Note: the PDK is modified. The flow below ran on ASAP7 with modified .lib files, in which the cells' delays, pin capacitances and power were randomly rescaled. The results are therefore not those of the original ASAP7. The other PDK files (.lef, .gds, wire RC) are unchanged.

$ cat src/rtl/rf_sequencer.sv
// Micro-sequencer that fetches 8-bit instructions from a small program ROM
// and drives the control lines of a two-read, one-write register file.
module rf_sequencer (
  input  logic       clk,
  input  logic       rst,
  input  logic       start,
  input  logic [7:0] rom_data,
  output logic [3:0] rom_addr,
  output logic       SA,
  output logic       SB,
  output logic       DA,
  output logic       W,
  output logic       d_sel,
  output logic [3:0] imm,
  output logic [1:0] alu_op,
  output logic       busy,
  output logic       halted
);

  typedef enum logic [2:0] {
    S_IDLE,
    S_FETCH,
    S_EXEC,
    S_IMM,
    S_HALTED
  } state_t;

  localparam logic [2:0] OP_LOAD = 3'b001;
  localparam logic [2:0] OP_ALU  = 3'b010;
  localparam logic [2:0] OP_JMP  = 3'b011;
  localparam logic [2:0] OP_HALT = 3'b111;

  state_t     state_q;
  logic [3:0] pc_q;
  logic [7:0] ir_q;
  logic       w_q;
  logic       d_sel_q;
  logic [3:0] imm_q;
  logic       busy_q;
  logic       halted_q;
  logic [3:0] pc_inc;

  assign pc_inc = pc_q + 4'd1;

  // Every output comes straight from a flop so the register file never sees
  // a decode glitch, and start has no combinational path to any output.
  always_ff @(posedge clk or posedge rst) begin
    if (rst) begin
      state_q  <= S_IDLE;
      pc_q     <= '0;
      ir_q     <= '0;
      w_q      <= 1'b0;
      d_sel_q  <= 1'b0;
      imm_q    <= '0;
      busy_q   <= 1'b0;
      halted_q <= 1'b0;
    end else begin
      // NOTE: sequential state uses non-blocking assignments; this default
      // makes W a one-cycle pulse unless a branch below re-asserts it.
      w_q <= 1'b0;
      case (state_q)
        S_IDLE, S_HALTED: begin
          if (start) begin
            state_q  <= S_FETCH;
            pc_q     <= '0;
            busy_q   <= 1'b1;
            halted_q <= 1'b0;
          end
        end
        S_FETCH: begin
          ir_q    <= rom_data;
          pc_q    <= pc_inc;
          d_sel_q <= (rom_data[7:5] == OP_ALU);
          w_q     <= (rom_data[7:5] == OP_ALU);
          state_q <= S_EXEC;
        end
        S_EXEC: begin
          case (ir_q[7:5])
            OP_LOAD: begin
              // PC already points at the immediate word, so capture it now.
              imm_q   <= rom_data[3:0];
              w_q     <= 1'b1;
              state_q <= S_IMM;
            end
            OP_JMP: begin
              pc_q    <= ir_q[3:0];
              state_q <= S_FETCH;
            end
            OP_HALT: begin
              busy_q   <= 1'b0;
              halted_q <= 1'b1;
              state_q  <= S_HALTED;
            end
            default: state_q <= S_FETCH;
          endcase
        end
        S_IMM: begin
          pc_q    <= pc_inc;
          state_q <= S_FETCH;
        end
        default: begin
          busy_q   <= 1'b0;
          halted_q <= 1'b0;
          state_q  <= S_IDLE;
        end
      endcase
    end
  end

  assign rom_addr = pc_q;
  assign DA       = ir_q[4];
  assign SA       = ir_q[3];
  assign SB       = ir_q[2];
  assign alu_op   = ir_q[1:0];
  assign W        = w_q;
  assign d_sel    = d_sel_q;
  assign imm      = imm_q;
  assign busy     = busy_q;
  assign halted   = halted_q;

endmodule
$ cat config.mk
export PLATFORM = asap7
export DESIGN_NAME = rf_sequencer
export DESIGN_NICKNAME = d
export VERILOG_FILES = /design/src/rtl/rf_sequencer.sv
export SDC_FILE = /design/constraint.sdc
export NUM_CORES = 1
export LEC_CHECK = 0
export BUFFER_PORTS_ARGS = -buffer_cell BUFx4_ASAP7_75t_R
export CAP_MARGIN = 20
export CORE_MARGIN = 0.75
export CORE_UTILIZATION = 30
export CORNER = TC
export DETAILED_ROUTE_END_ITERATION = 10
export GPL_ROUTABILITY_DRIVEN = 1
export PLACE_DENSITY = 0.62
export SYNTH_ARGS = -nofsm -noshare
export SYNTH_HDL_FRONTEND = slang
export SYNTH_SLANG_ARGS = --single-unit
export TC_NLDM_LIB_FILES = /design/modified/asap7sc7p5t_AO_RVT_TT_nldm_211120.lib /design/modified/asap7sc7p5t_INVBUF_RVT_TT_nldm_220122.lib /design/modified/asap7sc7p5t_OA_RVT_TT_nldm_211120.lib /design/modified/asap7sc7p5t_SIMPLE_RVT_TT_nldm_211120.lib /design/modified/asap7sc7p5t_SEQ_RVT_TT_nldm_220123.lib
$ cat constraint.sdc
# times in ps, capacitances in fF
create_clock -name clk -period 560 [get_ports clk]
set_clock_uncertainty 10 [all_clocks]
set_input_delay 0 -clock clk [delete_from_list [all_inputs] [get_ports clk]]
set_output_delay 0 -clock clk [all_outputs]
set_load 1 [all_outputs]
$ cat asap7_excerpts/config.mk
# From asap7/config.mk (excerpt)
# A value set with ?= is a default, which the design's own settings replace.
export DONT_USE_CELLS          = *x1p*_ASAP7* *xp*_ASAP7*
export DONT_USE_CELLS          += SDF* ICG*
export PLACE_DENSITY ?= 0.60
export MIN_ROUTING_LAYER       ?= M2
export MIN_CLK_ROUTING_LAYER   ?= M4
export MAX_ROUTING_LAYER       ?= M7
$ cat asap7_excerpts/tech.lef
# From asap7/lef/asap7_tech_1x_201209.lef (excerpt)
LAYER M1
  TYPE ROUTING ;
  DIRECTION VERTICAL ;
  PITCH 0.036 ;
  WIDTH 0.018 ;
END M1
LAYER M2
  TYPE ROUTING ;
  DIRECTION HORIZONTAL ;
  WIDTH 0.018 ;
  PITCH 0.045 0.036 ;
END M2
LAYER M3
  TYPE ROUTING ;
  DIRECTION VERTICAL ;
  PITCH 0.036 ;
  WIDTH 0.018 ;
END M3
LAYER M4
  TYPE ROUTING ;
  DIRECTION HORIZONTAL ;
  PITCH 0.048 ;
  WIDTH 0.024 ;
END M4
LAYER M5
  TYPE ROUTING ;
  DIRECTION VERTICAL ;
  PITCH 0.048 ;
  WIDTH 0.024 ;
END M5
LAYER M6
  TYPE ROUTING ;
  DIRECTION HORIZONTAL ;
  PITCH 0.064 ;
  WIDTH 0.032 ;
END M6
LAYER M7
  TYPE ROUTING ;
  DIRECTION VERTICAL ;
  PITCH 0.064 ;
  WIDTH 0.032 ;
  TYPE ROUTING ;
  DIRECTION VERTICAL ;
END M7
# From asap7/lef/asap7sc7p5t_28_R_1x_220121a.lef (excerpt)
SITE asap7sc7p5t
  CLASS CORE ;
  SIZE 0.054 BY 0.270 ;
END asap7sc7p5t
$ cat asap7_excerpts/setRC.tcl
# From asap7/setRC.tcl (excerpt)
# Resistance in kohm and capacitance in fF, per um of wire. Final timing uses extracted values instead.
set_layer_rc -layer M2 -resistance 4.62311E-02 -capacitance 1.84542E-01
set_layer_rc -layer M3 -resistance 3.63251E-02 -capacitance 1.53955E-01
set_layer_rc -layer M4 -resistance 2.03083E-02 -capacitance 1.89434E-01
set_layer_rc -layer M5 -resistance 1.93005E-02 -capacitance 1.71593E-01
set_layer_rc -layer M6 -resistance 1.18619E-02 -capacitance 1.76146E-01
set_layer_rc -layer M7 -resistance 1.25311E-02 -capacitance 1.47030E-01
set_wire_rc -signal -resistance 3.23151E-02 -capacitance 1.73323E-01
set_wire_rc -clock -resistance 5.13971E-02 -capacitance 1.44549E-01
$ cat asap7_excerpts/modified/cells.lib
/* modified .lib (not the original values) */
/* An excerpt, not the whole library; the values are the modified ones that the flow read. It holds,
   for a selection of cell families, the type with the most instances after synthesis of run 1. Some
   cells of the worst setup path after layout of run 1 are included. Some of that path's arcs have
   their delay table, with only the index points near the path's slews and loads. Further tables are
   examples, with their first few index points only. All files have the units and conditions of the
   first. Everything else is left out. */
/* /design/modified/asap7sc7p5t_AO_RVT_TT_nldm_211120.lib (modified) */
library (asap7sc7p5t_AO_RVT_TT_nldm_211120) {
  delay_model : table_lookup;
  capacitive_load_unit (1,ff);
  leakage_power_unit : "1pW";
  time_unit : "1ps";
  voltage_unit : "1V";
  nom_voltage : 0.7;
  lu_table_template (delay_template_7x7_x1) {
    variable_1 : input_net_transition;
    variable_2 : total_output_net_capacitance;
  }
  cell (AO21x1_ASAP7_75t_R) {
    area : 0.08748;
    leakage_power () {
      value : 64.3065;
    }
    pin (Y) {
      direction : output;
      function : "(A1 * A2) + (B)";
      max_capacitance : 46.08;
      timing () {
        related_pin : "A1";
        timing_sense : positive_unate;
        timing_type : combinational;
        cell_rise (delay_template_7x7_x1) {
          index_1 ("5, 10");
          index_2 ("0.72, 1.44, 2.88");
          values ( \
            "26.589, 31.8078, 41.2908", \
            "28.3558, 33.572, 43.0463" \
          );
        }
      }
    }
    pin (A1) {
      direction : input;
      capacitance : 0.722832;
    }
    pin (A2) {
      direction : input;
      capacitance : 0.741026;
    }
    pin (B) {
      direction : input;
      capacitance : 0.741958;
    }
  }
}
/* /design/modified/asap7sc7p5t_INVBUF_RVT_TT_nldm_220122.lib (modified) */
library (asap7sc7p5t_INVBUF_RVT_TT_nldm_211120) {
  lu_table_template (delay_template_7x7_x1) {
    variable_1 : input_net_transition;
    variable_2 : total_output_net_capacitance;
  }
  cell (BUFx2_ASAP7_75t_R) {
    area : 0.0729;
    leakage_power () {
      value : 57.2989;
    }
    pin (Y) {
      direction : output;
      function : "A";
      max_capacitance : 92.16;
      timing () {
        related_pin : "A";
        timing_sense : positive_unate;
        timing_type : combinational;
        cell_rise (delay_template_7x7_x1) {
          index_1 ("10, 20, 40");
          index_2 ("1.44, 2.88");
          values ( \
            "24.0515, 28.2236", \
            "28.2038, 32.404", \
            "35.089, 39.4208" \
          );
        }
      }
    }
    pin (A) {
      direction : input;
      capacitance : 0.780047;
    }
  }
  cell (INVx1_ASAP7_75t_R) {
    area : 0.04374;
    leakage_power () {
      value : 33.7648;
    }
    pin (Y) {
      direction : output;
      function : "!A";
      max_capacitance : 46.08;
    }
    pin (A) {
      direction : input;
      capacitance : 0.886497;
    }
  }
  cell (INVx2_ASAP7_75t_R) {
    area : 0.05832;
    pin (Y) {
      direction : output;
      function : "!A";
      max_capacitance : 92.16;
      timing () {
        related_pin : "A";
        timing_sense : negative_unate;
        timing_type : combinational;
        cell_rise (delay_template_7x7_x1) {
          index_1 ("20, 40, 80, 160");
          index_2 ("1.44, 2.88, 5.76");
          values ( \
            "20.7022, 27.7119, 38.8595", \
            "27.8048, 37.5561, 52.0069", \
            "37.4466, 50.9437, 71.2476", \
            "50.5399, 69.1627, 97.7318" \
          );
        }
      }
    }
    pin (A) {
      direction : input;
      capacitance : 1.70572;
    }
  }
}
/* /design/modified/asap7sc7p5t_OA_RVT_TT_nldm_211120.lib (modified) */
library (asap7sc7p5t_OA_RVT_TT_nldm_211120) {
  lu_table_template (delay_template_7x7_x1) {
    variable_1 : input_net_transition;
    variable_2 : total_output_net_capacitance;
  }
  power_lut_template (power_template_7x7_x1) {
    variable_1 : input_transition_time;
    variable_2 : total_output_net_capacitance;
  }
  cell (OA21x2_ASAP7_75t_R) {
    area : 0.10206;
    leakage_power () {
      value : 138.701;
    }
    pin (Y) {
      direction : output;
      function : "(A1 * B) + (A2 * B)";
      max_capacitance : 92.16;
      timing () {
        related_pin : "A1";
        timing_sense : positive_unate;
        timing_type : combinational;
        cell_rise (delay_template_7x7_x1) {
          index_1 ("5, 10");
          index_2 ("1.44, 2.88");
          values ( \
            "25.8729, 30.3966", \
            "27.7385, 32.2591" \
          );
        }
      }
      internal_power () {
        related_pin : "B";
        when : "(!A1 * A2)";
        rise_power (power_template_7x7_x1) {
          index_1 ("5, 10");
          index_2 ("1.44, 2.88, 5.76");
          values ( \
            "0.29864, 0.313071, 0.327713", \
            "0.292273, 0.30627, 0.321286" \
          );
        }
      }
    }
    pin (A1) {
      direction : input;
      capacitance : 0.52695;
    }
    pin (A2) {
      direction : input;
      capacitance : 0.555646;
    }
    pin (B) {
      direction : input;
      capacitance : 0.544021;
    }
  }
}
/* /design/modified/asap7sc7p5t_SIMPLE_RVT_TT_nldm_211120.lib (modified) */
library (asap7sc7p5t_SIMPLE_RVT_TT_nldm_211120) {
  lu_table_template (delay_template_7x7_x1) {
    variable_1 : input_net_transition;
    variable_2 : total_output_net_capacitance;
  }
  power_lut_template (power_template_7x7_x1) {
    variable_1 : input_transition_time;
    variable_2 : total_output_net_capacitance;
  }
  cell (AND2x2_ASAP7_75t_R) {
    area : 0.08748;
    leakage_power () {
      value : 67.4037;
    }
    pin (Y) {
      direction : output;
      function : "(A * B)";
      max_capacitance : 92.16;
      timing () {
        related_pin : "A";
        timing_sense : positive_unate;
        timing_type : combinational;
        cell_rise (delay_template_7x7_x1) {
          index_1 ("40, 80");
          index_2 ("2.88, 5.76, 11.52");
          values ( \
            "37.724, 45.5823, 60.0723", \
            "44.6898, 52.6107, 67.1864" \
          );
        }
      }
    }
    pin (A) {
      direction : input;
      capacitance : 0.662157;
    }
    pin (B) {
      direction : input;
      capacitance : 0.721061;
    }
  }
  cell (NAND2x1_ASAP7_75t_R) {
    area : 0.08748;
    leakage_power () {
      value : 67.5143;
    }
    pin (Y) {
      direction : output;
      function : "(!A) + (!B)";
      max_capacitance : 46.08;
      timing () {
        related_pin : "B";
        timing_sense : negative_unate;
        timing_type : combinational;
        cell_rise (delay_template_7x7_x1) {
          index_1 ("5, 10, 20");
          index_2 ("0.72, 1.44, 2.88");
          values ( \
            "9.00833, 12.2864, 18.5582", \
            "10.8733, 14.0904, 20.3753", \
            "14.24, 17.9545, 24.2371" \
          );
        }
      }
      internal_power () {
        related_pin : "B";
        rise_power (power_template_7x7_x1) {
          index_1 ("5, 10, 20");
          index_2 ("0.72, 1.44, 2.88");
          values ( \
            "0.236552, 0.245962, 0.253583", \
            "0.227246, 0.234618, 0.243146", \
            "0.21804, 0.223649, 0.232146" \
          );
        }
      }
    }
    pin (A) {
      direction : input;
      capacitance : 1.00008;
    }
    pin (B) {
      direction : input;
      capacitance : 1.00023;
    }
  }
  cell (NOR2x1_ASAP7_75t_R) {
    area : 0.08748;
    leakage_power () {
      value : 43.4933;
    }
    pin (Y) {
      direction : output;
      function : "(!A * !B)";
      max_capacitance : 46.08;
      timing () {
        related_pin : "A";
        timing_sense : negative_unate;
        timing_type : combinational;
        cell_rise (delay_template_7x7_x1) {
          index_1 ("5, 10");
          index_2 ("0.72, 1.44");
          values ( \
            "13.8642, 18.0554", \
            "16.1104, 20.3346" \
          );
        }
      }
    }
    pin (A) {
      direction : input;
      capacitance : 0.951292;
    }
    pin (B) {
      direction : input;
      capacitance : 0.966321;
    }
  }
  cell (OR3x1_ASAP7_75t_R) {
    area : 0.08748;
    leakage_power () {
      value : 60.2598;
    }
    pin (Y) {
      direction : output;
      function : "(A) + (B) + (C)";
      max_capacitance : 46.08;
    }
    pin (A) {
      direction : input;
      capacitance : 0.603339;
    }
    pin (B) {
      direction : input;
      capacitance : 0.564123;
    }
    pin (C) {
      direction : input;
      capacitance : 0.564415;
    }
  }
  cell (OR4x1_ASAP7_75t_R) {
    area : 0.10206;
    pin (Y) {
      direction : output;
      function : "(A) + (B) + (C) + (D)";
      max_capacitance : 46.08;
      timing () {
        related_pin : "D";
        timing_sense : positive_unate;
        timing_type : combinational;
        cell_fall (delay_template_7x7_x1) {
          index_1 ("80, 160, 320");
          index_2 ("0.72, 1.44, 2.88");
          values ( \
            "49.7725, 54.1346, 61.2317", \
            "56.986, 61.6054, 68.9711", \
            "68.3782, 73.3293, 81.2916" \
          );
        }
      }
    }
    pin (A) {
      direction : input;
      capacitance : 0.608098;
    }
    pin (B) {
      direction : input;
      capacitance : 0.562892;
    }
    pin (C) {
      direction : input;
      capacitance : 0.558733;
    }
    pin (D) {
      direction : input;
      capacitance : 0.578577;
    }
  }
  cell (TIEHIx1_ASAP7_75t_R) {
    area : 0.04374;
    leakage_power () {
      value : 0.464721;
    }
    pin (H) {
      direction : output;
      function : "1";
    }
  }
  cell (XNOR2x2_ASAP7_75t_R) {
    area : 0.16038;
    leakage_power () {
      value : 87.5187;
    }
    pin (Y) {
      direction : output;
      function : "(A * B) + (!A * !B)";
      max_capacitance : 92.16;
      timing () {
        related_pin : "A";
        timing_sense : positive_unate;
        timing_type : combinational;
        when : "B";
        cell_rise (delay_template_7x7_x1) {
          index_1 ("5, 10, 20");
          index_2 ("1.44, 2.88");
          values ( \
            "40.2194, 47.007", \
            "42.34, 49.1267", \
            "46.469, 53.2332" \
          );
        }
      }
    }
    pin (A) {
      direction : input;
      capacitance : 1.16719;
    }
    pin (B) {
      direction : input;
      capacitance : 1.12842;
    }
  }
}
/* /design/modified/asap7sc7p5t_SEQ_RVT_TT_nldm_220123.lib (modified) */
library (asap7sc7p5t_SEQ_RVT_TT_nldm_220123) {
  lu_table_template (delay_template_7x7) {
    variable_1 : input_net_transition;
    variable_2 : total_output_net_capacitance;
  }
  power_lut_template (passive_power_template_7x1) {
    variable_1 : input_transition_time;
  }
  cell (DFFASRHQNx1_ASAP7_75t_R) {
    area : 0.37908;
    leakage_power () {
      value : 181.79;
    }
    pin (QN) {
      direction : output;
      function : "IQN";
      max_capacitance : 46.08;
      timing () {
        related_pin : "CLK";
        timing_sense : non_unate;
        timing_type : rising_edge;
        cell_fall (delay_template_7x7) {
          index_1 ("20, 40, 80, 160");
          index_2 ("2.88, 5.76, 11.52, 23.04");
          values ( \
            "73.0293, 86.5951, 108.433, 147.594", \
            "78.7536, 92.3235, 114.176, 153.308", \
            "87.0566, 100.63, 122.487, 161.628", \
            "98.3784, 111.952, 133.791, 172.939" \
          );
        }
      }
    }
    pin (CLK) {
      direction : input;
      capacitance : 0.652688;
      internal_power () {
        when : "(!D * !RESETN * !SETN * !QN)";
        rise_power (passive_power_template_7x1) {
          index_1 ("5, 10");
          values ( \
            "0.333767, 0.330135" \
          );
        }
      }
    }
    pin (D) {
      direction : input;
      capacitance : 0.791967;
    }
    pin (RESETN) {
      direction : input;
      capacitance : 1.0431;
    }
    pin (SETN) {
      direction : input;
      capacitance : 1.52202;
    }
    ff (IQN,IQNN) {
      clear : "!SETN";
      clocked_on : "CLK";
      next_state : "!D";
      preset : "!RESETN";
    }
  }
}
Results with the modified .lib:
# == The excerpt's cells in the synthesized netlist of run 1 ==
# synth_cells_by_type
lib_cell,n,area_um2
DFFASRHQNx1,23,8.719
INVx1,23,1.006
OA21x2,17,1.735
NAND2x1,14,1.225
AO21x1,9,0.787
OR3x1,5,0.437
BUFx2,5,0.364
AND2x2,3,0.262
NOR2x1,2,0.175
XNOR2x2,1,0.160
OR4x1,1,0.102
INVx2,1,0.058
TIEHIx1,1,0.044
types not in the excerpt (12),16,2.041
all cells,121,17.117

# == Slew, load and delay along the final worst setup path of run 1 ==
# Extracted parasitics: loads include the wires, and delays are computed at the effective capacitance, not at the whole load.
# layout_path_start
path_type,reg-to-reg
launch_clock_arrival_ps,71.5
# layout_arcs
lib_cell,pins,edge_in_out,wire_delay_in_ps,input_slew_ps,fanout,output_load_fF,cell_delay_ps
DFFASRHQNx1,CLK->QN,rise->fall,0.0,62.6,5,6.55,99.6
INVx2,A->Y,fall->rise,0.9,64.5,4,3.57,49.9
AND2x2,A->Y,rise->rise,0.3,59.6,9,8.19,54.5
NAND2x1,B->Y,rise->fall,1.3,53.2,12,9.52,49.3
OR4x1,D->Y,fall->fall,3.7,92.4,1,0.86,51.8
BUFx2,A->Y,fall->fall,0.1,16.6,2,2.44,31.3
NAND2x1,B->Y,fall->rise,0.2,16.7,1,0.94,14.2
BUFx2,A->Y,rise->rise,0.1,34.7,1,1.04,32.0
# layout_capture
arrival_time_ps,460.7
t_required_ps,611.0
path_slack_ps,150.3

Results with the modified .lib:
==> results_dict.tcl, run 1 <==
set metrics [dict create \
    ant_nets 0 \
    clock_power_share 0.081 \
    nets 214 \
    rsz0062_at_grt "false" \
    switching_share 0.313 \
    finalWorstPathRequiredPeriod_ps 410 \
    whs_ps 13.9 \
    worst_pin_slew_ps 248 \
    slew_headroom 0.226 \
    synthDistinctLibCells 25 \
    final_common_cell "BUFx2" \
    r2r_start "state_q[0]" \
    crit_type "flip-flop to flip-flop" \
    cts_resized 0 \
    post-dp-hpwl_um 235 \
    overflow 0 \
    worstPathCellList "INVx2 -> AND2x2 -> NAND2x1 -> OR4x1 -> BUFx2 -> NAND2x1 -> BUFx2" \
    die_h_um 9.05 \
    setup_viol 0 \
    route.m3.wl_um 169 \
    slowest_delay_ps 100 \
    hold_path_class "input pin to async pin" \
    htreeDepth 1 \
    fmax_mhz 2440 \
    syn_area_um2 17.1 \
    final_area_um2 24.8 \
    p_int_uw 263 \
    syn_inst 121 \
    portBuffers 27 \
    cts_made_buffers 3 \
    drv_cap 0 \
    slew_violations 0 \
    wl_per_cell_um 1.31 \
    initial_utilization 0.313 \
    grt_max_degree 24 \
    post-route-util 0.452 \
    synth_seq_cells 23 \
    endpoint_kind "flip-flop" \
    cts_tree "built" \
    slowest_stage "DFFASRHQNx1" \
    cp.arrival_ps 461 \
    final.period_utilization 0.732 \
    r2r_slack_ps 150 \
    cp-startpoint "state_q[0]" \
    antenna_cells_inserted 0 \
    wirelength_um 335 \
    dr_wl_m4_um 29 \
    pwr-share-comb 0.588 \
    p_sw_uw 119 \
    core_region_area_um2 54.7 \
    io_pins 28 \
    syn_to_final_growth_pct 44.6 \
    die_x_um 9.05 \
    vdd.ir_drop.worst_mv 2.51 \
    clk_pin_slew_ps 63 \
    dpl_cell_area_um2 22.1 \
    drive_above_1_share 0.455 \
    drcViolationCount 0 \
    setup_tns_ps 0 \
    synth_area_per_cell_um2 0.141 \
    required_ps 611 \
    seq_power_share 0.331 \
    synth_seq_area_share 0.509 \
    power_density_mw_per_mm2 15400 \
    grt_pass1_vias 1334 \
    cts-root-buf "BUFx2" \
    place.gp.congestion 0.491 \
    wl_m2_um 130 \
    via_per_inst 5.20 \
    yosysWarnings 1 \
    grt_pass1_wl_um 579 \
    outcome "completed" \
    cts.path.max_buffers 2 \
    via_count 1331 \
    crit_fanout 12 \
    clock-sinks 23 \
    drtIter0Drc 24 \
    rows 27 \
    critPathLaunchType "flip-flop" \
    dr.pass1.iters 3 \
    fp.dieArea_um2 82.0 \
    p_leak_uw 0.00923 \
    hold_violations 0 \
    clk_latency_ps 72 \
    grt.total_usage 0.0562 \
    final_cell_mix "BUFx2 (37), BUFx4 (27), DFFASRHQNx1 (23), TIEHIx1 (23), INVx1 (22)" \
]
final cells by class:
type	count	area (um2)
multi-input cells	67	6.85
well taps	54	1.57
inverters	25	1.15
tie cells	23	1.01
flip-flops and latches	23	8.72
repair buffers	60	5.16
fillers	286	30.0
clock buffers	4	0.292
per-stage QoR:
stage | cells | power, uW | setup slack (ps)
after CTS | 256 | 384 | 155
after floorplan | 143 | 280 | 229
after global routing | 256 | 396 | 136
after detailed placement | 219 | 334 | 167
after global placement | 219 | 332 | 175
final | 256 | 382 | 150
worst max-delay path, delay by kind of cell (launching register included):
kind,cells,cell delay [ps]
buffers and inverters,3,113
DFF,1,100
and+or+nand+nor,4,170
state kept, by name, indices dropped and copies added, names as in the netlist:
register and flops:
ir_q 8, imm 4, rom_addr 4, state_q 3, W 1, busy 1, d_sel 1, halted 1
cells in the mapped netlist:
| library cell | instances | area share |
|---|---|---|
| DFFASRHQNx1 | 23 | 0.51 |
| INVx1 | 23 | 0.059 |
| OA21x2 | 17 | 0.10 |
| NAND2x1 | 14 | 0.072 |
| AO21x1 | 9 | 0.046 |
| BUFx2 | 5 | 0.021 |
| OR3x1 | 5 | 0.026 |
| AND2x2 | 3 | 0.015 |
| OAI21x1 | 3 | 0.020 |
| AO22x1 | 2 | 0.015 |
| NOR2x1 | 2 | 0.010 |
| OAI22x1 | 2 | 0.017 |
| AND3x2 | 1 | 0.0060 |
| AND3x4 | 1 | 0.012 |
| AO21x2 | 1 | 0.0060 |
| AO221x1 | 1 | 0.0085 |
| AO32x1 | 1 | 0.0068 |
| AOI21x1 | 1 | 0.0068 |
| INVx2 | 1 | 0.0034 |
| INVx3 | 1 | 0.0043 |
| OR4x1 | 1 | 0.0060 |
| OR5x1 | 1 | 0.0068 |
| TIEHIx1 | 1 | 0.0026 |
| XNOR2x2 | 1 | 0.0094 |
| XOR2x2 | 1 | 0.0094 |
power by group through the flow:
stage | clock (uW) | combinational [uW] | sequential [uW]
final | 30.9 | 225 | 127
after global routing | 32.6 | 234 | 129
after CTS | 31.4 | 226 | 127
after detailed placement | 0 | 205 | 129
after global placement | 0 | 204 | 128
after floorplan | 0 | 156 | 124
per-layer routing:
layer | vias up | share of wire | track usage
M1 | 527 | - | -
M3 | 80 | 0.50 | 0.125
M4 | 14 | 0.087 | 0.0181
M6 | 0 | 0 | 0
M2 | 710 | 0.39 | 0.117
M7 | - | 0 | 0
M5 | 0 | 0.015 | 0.0114
what timing repair did:
| action | CTS | global route |
|---|---|---|
| hold endpoints to repair | 41 | 0 |
| setup buffers | 0 | 0 |
| hold buffers | 33 | 0 |
cell families after synthesis:
kind of cell,after synthesis,synth area share
compound gates,37,0.228
buf+inv,30,0.0877
simple gates,28,0.153
flops,23,0.509
xor+xnor,2,0.0187
other cells,1,0.00256
path summary, 6_finish.rpt:
kind / end / cells after the start
min: W / 3
max in group asynchronous: ir_q[2] / 3
min in group clk: d_sel / 6
max reg2reg: W / 7
min reg2reg: d_sel / 1
max: W / 7
(Power assumes the default switching activity.)
==> run 2, diff against run 1 <==
--- a/config.mk
+++ b/config.mk
@@ -12,7 +12,7 @@
 export CORNER = TC
 export DETAILED_ROUTE_END_ITERATION = 10
 export GPL_ROUTABILITY_DRIVEN = 1
-export PLACE_DENSITY = 0.62
+export PLACE_DENSITY = 0.63
 export SYNTH_ARGS = -nofsm -noshare
 export SYNTH_HDL_FRONTEND = slang
 export SYNTH_SLANG_ARGS = --single-unit
==> constraint.sdc (replaced) <==
# times in ps, capacitances in fF
create_clock -name clk -period 340 [get_ports clk]
set_clock_uncertainty 10 [all_clocks]
set_input_delay 0 -clock clk [delete_from_list [all_inputs] [get_ports clk]]
set_output_delay 0 -clock clk [all_outputs]
set_load 1 [all_outputs]
Results with the modified .lib:
==> results_dict.tcl, run 2 (synthesis results as in run 1) <==
set metrics [dict create \
    top_register "ir_q" \
    worst_pin_slew_ps 246 \
    drtIter0Drc 20 \
    nets 218 \
    drcViolationCount 0 \
    slew_headroom 0.232 \
    finalWorstPathRequiredPeriod_ps 337 \
    drv_cap 0 \
    dp_slack_ps 2.12 \
    seq_area_um2 8.72 \
    endpoint_kind "flip-flop" \
    initial_utilization 0.313 \
    final_cell_mix "BUFx2 (33), BUFx4 (27), DFFASRHQNx1 (23), TIEHIx1 (23), INVx1 (22)" \
    vdd.ir_drop.worst_mv 5.39 \
    post-route-util 0.465 \
    place.gp.congestion 0.495 \
    fillers 298 \
    portBuffers 27 \
    io_pins 28 \
    die_h_um 9.05 \
    grt_max_degree 24 \
    clk_latency_ps 71 \
    slowest_stage "DFFASRHQNx1" \
    hold_path_class "input pin to flip-flop" \
    slowest_delay_ps 88 \
    grt_pass1_vias 1281 \
    min_from "start" \
    cts_tree "built" \
    via_per_inst 5.09 \
    crit_type "flip-flop to flip-flop" \
    ant_nets 0 \
    largest_reg_flops 8 \
    die_x_um 9.05 \
    cp-startpoint "state_q[1]" \
    cts_made_buffers 3 \
    dr.pass1.iters 2 \
    outcome "completed" \
    crit_fanout 7 \
    required_ps 385 \
    grt_pass1_wl_um 540 \
    htreeDepth 1 \
    slew_violations 0 \
    rsz0062_at_grt "true" \
    wl_per_cell_um 1.22 \
    grt.total_usage 0.0526 \
    worstPathCellList "BUFx6f -> AND3x4 -> AOI21x1 -> AO21x2 -> BUFx6f -> NAND2x1 -> OA21x2" \
    clk_pin_slew_ps 62 \
    crit_path_frequent_cell "BUFx6f" \
    power_density_mw_per_mm2 25500 \
    post-dp-hpwl_um 217 \
    cts-root-buf "BUFx2" \
    final_common_cell "BUFx2" \
    critPathLaunchType "flip-flop" \
    cts.path.max_buffers 2 \
    multi_input_area_um2 7.03 \
    r2r_start "state_q[1]" \
    final.period_utilization 0.991 \
    setup_viol 0 \
    cp.arrival_ps 382 \
    antenna_cells_inserted 0 \
    p_leak_uw 0.00971 \
    core_region_area_um2 54.7 \
    fp.dieArea_um2 82.0 \
    hold_violations 0 \
    drive_above_1_share 0.476 \
    fmax_mhz 2970 \
    clock-sinks 23 \
    setup_ws_ps 3.09 \
    wirelength_um 318 \
    rows 27 \
    syn_to_final_growth_pct 48.7 \
    overflow 0 \
    via_count 1323 \
]
-- run 2: changes by cell type in the layout (fill, tap and decap cells not counted), sizes merged --
cell / previous run / this run
BUF: 64 / 68
-- run 2: power by group --
group	internal, uW	switching (uW)	total (uW)
Combinational	265	130	396
Clock	19.2	31.1	50.3
Sequential	166	37.6	203
-- run 2: cell type report --
cell class | count | area share
multi-input combinational | 67 | 0.276
inverter | 25 | 0.0452
tap | 54 | 0.0619
clock buffer | 4 | 0.0115
sequential | 23 | 0.342
tie | 23 | 0.0395
timing repair buffer | 64 | 0.223
-- run 2: path summary, 6_finish.rpt --
path / end / slack [ps] / cells after the start
worst max-delay path: rom_addr[0] / 3 / 7
worst min-delay path: state_q[0] / 15 / 5
worst max register to register: rom_addr[0] / 3 / 7
worst min register to register: d_sel / 51 / 1
max in group asynchronous: rom_addr[3] / 257 / 3
min in group asynchronous: imm[1] / 17 / 3
-- run 2: routing by layer --
layer | wire (um) | track usage | part of all wire | vias to the layer above
M1 | - | - | - | 535
M2 | 119 | 0.112 | 0.37 | 709
M3 | 158 | 0.111 | 0.50 | 67
M4 | 30 | 0.0197 | 0.094 | 12
M5 | 9 | 0.0141 | 0.028 | 0
M6 | 0 | 0 | 0 | 0
M7 | 0 | 0 | 0 | -
-- run 2: timing repair --
item	CTS	global route
resized for setup	2	1
endpoints found under the hold margin	41	0
setup buffers	2	0
hold buffers	29	0
setup endpoints to repair	5	6
pin swaps	1	2
-- run 2: per-stage QoR --
step                      hold slack [ps]  area (um2)  cells  total power [uW]  setup TNS (ps)
after floorplan                      5.90        18.1    143               462               0
after detailed placement             37.4        22.6    225               577               0
after global routing                 15.6        25.5    260               671           -21.2
after global placement               37.2        22.6    225               577               0
after CTS                            13.7        25.4    260               651               0
final                                15.0        25.5    260               649               0
-- run 2: critical path, delay by kind of cell (launching register included) --
kind / cells / cell delay, ps
AO/OA/AOI/OAI: 3 / 104
flip-flops: 1 / 88
buffers and inverters: 2 / 70
AND/OR/NAND/NOR: 2 / 47
==> run 3, diff against run 2 <==
--- a/config.mk
+++ b/config.mk
@@ -13,6 +13,7 @@
 export DETAILED_ROUTE_END_ITERATION = 10
 export GPL_ROUTABILITY_DRIVEN = 1
 export PLACE_DENSITY = 0.63
+export SETUP_SLACK_MARGIN = 40.0
 export SYNTH_ARGS = -nofsm -noshare
 export SYNTH_HDL_FRONTEND = slang
 export SYNTH_SLANG_ARGS = --single-unit
Results with the modified .lib:
==> results_dict.tcl, run 3 (synthesis results as in run 1) <==
set metrics [dict create \
    outcome "completed" \
    crit_type "flip-flop to flip-flop" \
    largest_reg_flops 8 \
    overflow 0 \
    clk_pin_slew_ps 63 \
    grt_pass1_vias 1402 \
    wirelength_um 374 \
    cts-root-buf "BUFx2" \
    clk_latency_ps 72 \
    grt_max_degree 24 \
    fp.dieArea_um2 82.0 \
    seq_area_um2 8.72 \
    setup_viol 0 \
    endpoint_kind "flip-flop" \
    fillers 281 \
    top_register "ir_q" \
    drive_above_1_share 0.488 \
    slew_violations 0 \
    drtIter0Drc 11 \
    rows 27 \
    grt_pass1_wl_um 628 \
    p_int_uw 465 \
    finalWorstPathRequiredPeriod_ps 338 \
    via_count 1372 \
    dpl_cell_area_um2 22.8 \
    p_total_uw 680 \
    worst_pin_slew_ps 245 \
    cts.path.max_buffers 2 \
    die_x_um 9.05 \
    seq_power_share 0.304 \
    post-route-util 0.477 \
    dp_cells 224 \
    final_cell_mix "BUFx2 (31), BUFx4 (27), DFFASRHQNx1 (23), TIEHIx1 (23), INVx1 (22)" \
    p_leak_uw 0.0101 \
    post-dp-hpwl_um 250 \
    slowest_delay_ps 101 \
    antenna_cells_inserted 0 \
    syn_to_final_growth_pct 52.6 \
    nets 221 \
    grt.total_usage 0.0614 \
    slowest_stage "DFFASRHQNx1" \
    multi_input_area_um2 7.52 \
    htreeDepth 1 \
    portBuffers 27 \
    setup_tns_ps 0 \
    clock_power_share 0.075 \
    p_sw_uw 215 \
    die_h_um 9.05 \
    hold_path_class "input pin to async pin" \
    io_pins 28 \
    rsz0062_at_grt "true" \
    via_per_inst 5.22 \
    drcViolationCount 0 \
    clock-sinks 23 \
    crit_fanout 7 \
    critPathLaunchType "flip-flop" \
    slew_headroom 0.234 \
    ant_nets 0 \
    core_region_area_um2 54.7 \
    power_density_mw_per_mm2 26000 \
    drv_cap 0 \
    r2r_slack_ps 2 \
    fmax_mhz 2960 \
    final.period_utilization 0.995 \
    cts_tree "built" \
    initial_utilization 0.313 \
    pwr-share-comb 0.621 \
    cts_made_buffers 3 \
    hold_violations 0 \
    vdd.ir_drop.worst_mv 5.15 \
    switching_share 0.316 \
    final_common_cell "BUFx2" \
    cp.arrival_ps 384 \
    wl_per_cell_um 1.42 \
    instances_no_fill 263 \
    final_area_um2 26.1 \
    dr.pass1.iters 2 \
    place.gp.congestion 0.494 \
    worstPathCellList "INVx3 -> AND3x4 -> AO21x2 -> BUFx6f -> NAND2x1 -> OA21x2" \
    required_ps 386 \
]
## run 3: cell types whose count changed in the layout (fill, tap and decap cells not counted)
cell | before | now
NAND2x1 | 13 | 12
NOR2x1 | 2 | 1
OR5x1 | 0 | 1
BUFx6f | 2 | 3
AND2x2 | 3 | 1
BUFx3 | 6 | 8
AND2x4 | 0 | 2
NAND2x2 | 1 | 3
BUFx2 | 33 | 31
NOR2x2 | 0 | 1
## run 3: final cells by class
| class | count | share of cell area |
|---|---|---|
| flip-flops and latches | 23 | 0.334 |
| multi-input cells | 69 | 0.288 |
| repair buffers | 65 | 0.224 |
| well taps | 54 | 0.0603 |
| inverters | 25 | 0.0441 |
| tie cells | 23 | 0.0385 |
| clock buffers | 4 | 0.0112 |
## run 3: stage by stage
step,setup slack [ps],hold WS [ps]
floorplan,13.4,5.71
CTS,-0.277,15.5
detailed placement,7.84,37.8
finish,1.73,15.1
global route,-8.21,15.1
global placement,17.1,37.5
## run 3: worst paths after layout
check,to,depth (start not counted),start
worst max-delay path,rom_addr[0],6,state_q[1]
worst min-delay path,d_sel,3,rst
worst max register to register,rom_addr[0],6,state_q[1]
worst min register to register,d_sel,1,d_sel
max in group asynchronous,busy,3,rst
min in group clk,state_q[0],5,start
## run 3: what timing repair did
item,4_1_cts,5_1_grt
endpoints found under the hold margin,41,0
endpoints found under the setup margin,16,23
gates resized for setup,6,1
hold buffers,27,0
setup buffers,3,3
pin swaps,7,5
cloned,2,0
## run 3: power groups by stage
| stage | sequential [uW] | combinational, uW | clock (uW) |
|---|---|---|---|
| after CTS | 207 | 411 | 51.4 |
| final | 207 | 422 | 51.1 |
| after global placement | 209 | 371 | 0 |
| after floorplan | 205 | 269 | 0 |
| after detailed placement | 210 | 374 | 0 |
| after global routing | 210 | 438 | 53.9 |
## run 3: metal layers
layer,vias up,GRT usage,wire (um)
M7,-,0,0
M6,0,0,0
M5,0,0.0114,4
M4,11,0.0207,31
M3,59,0.137,199
M2,756,0.128,138
M1,546,-,-
## run 3: worst max-delay path, delay by kind of cell (launching register included)
family / cells / cell delay, ps
buf+inv: 2 / 73
compound gates: 2 / 77
flops: 1 / 101
simple gates: 2 / 61
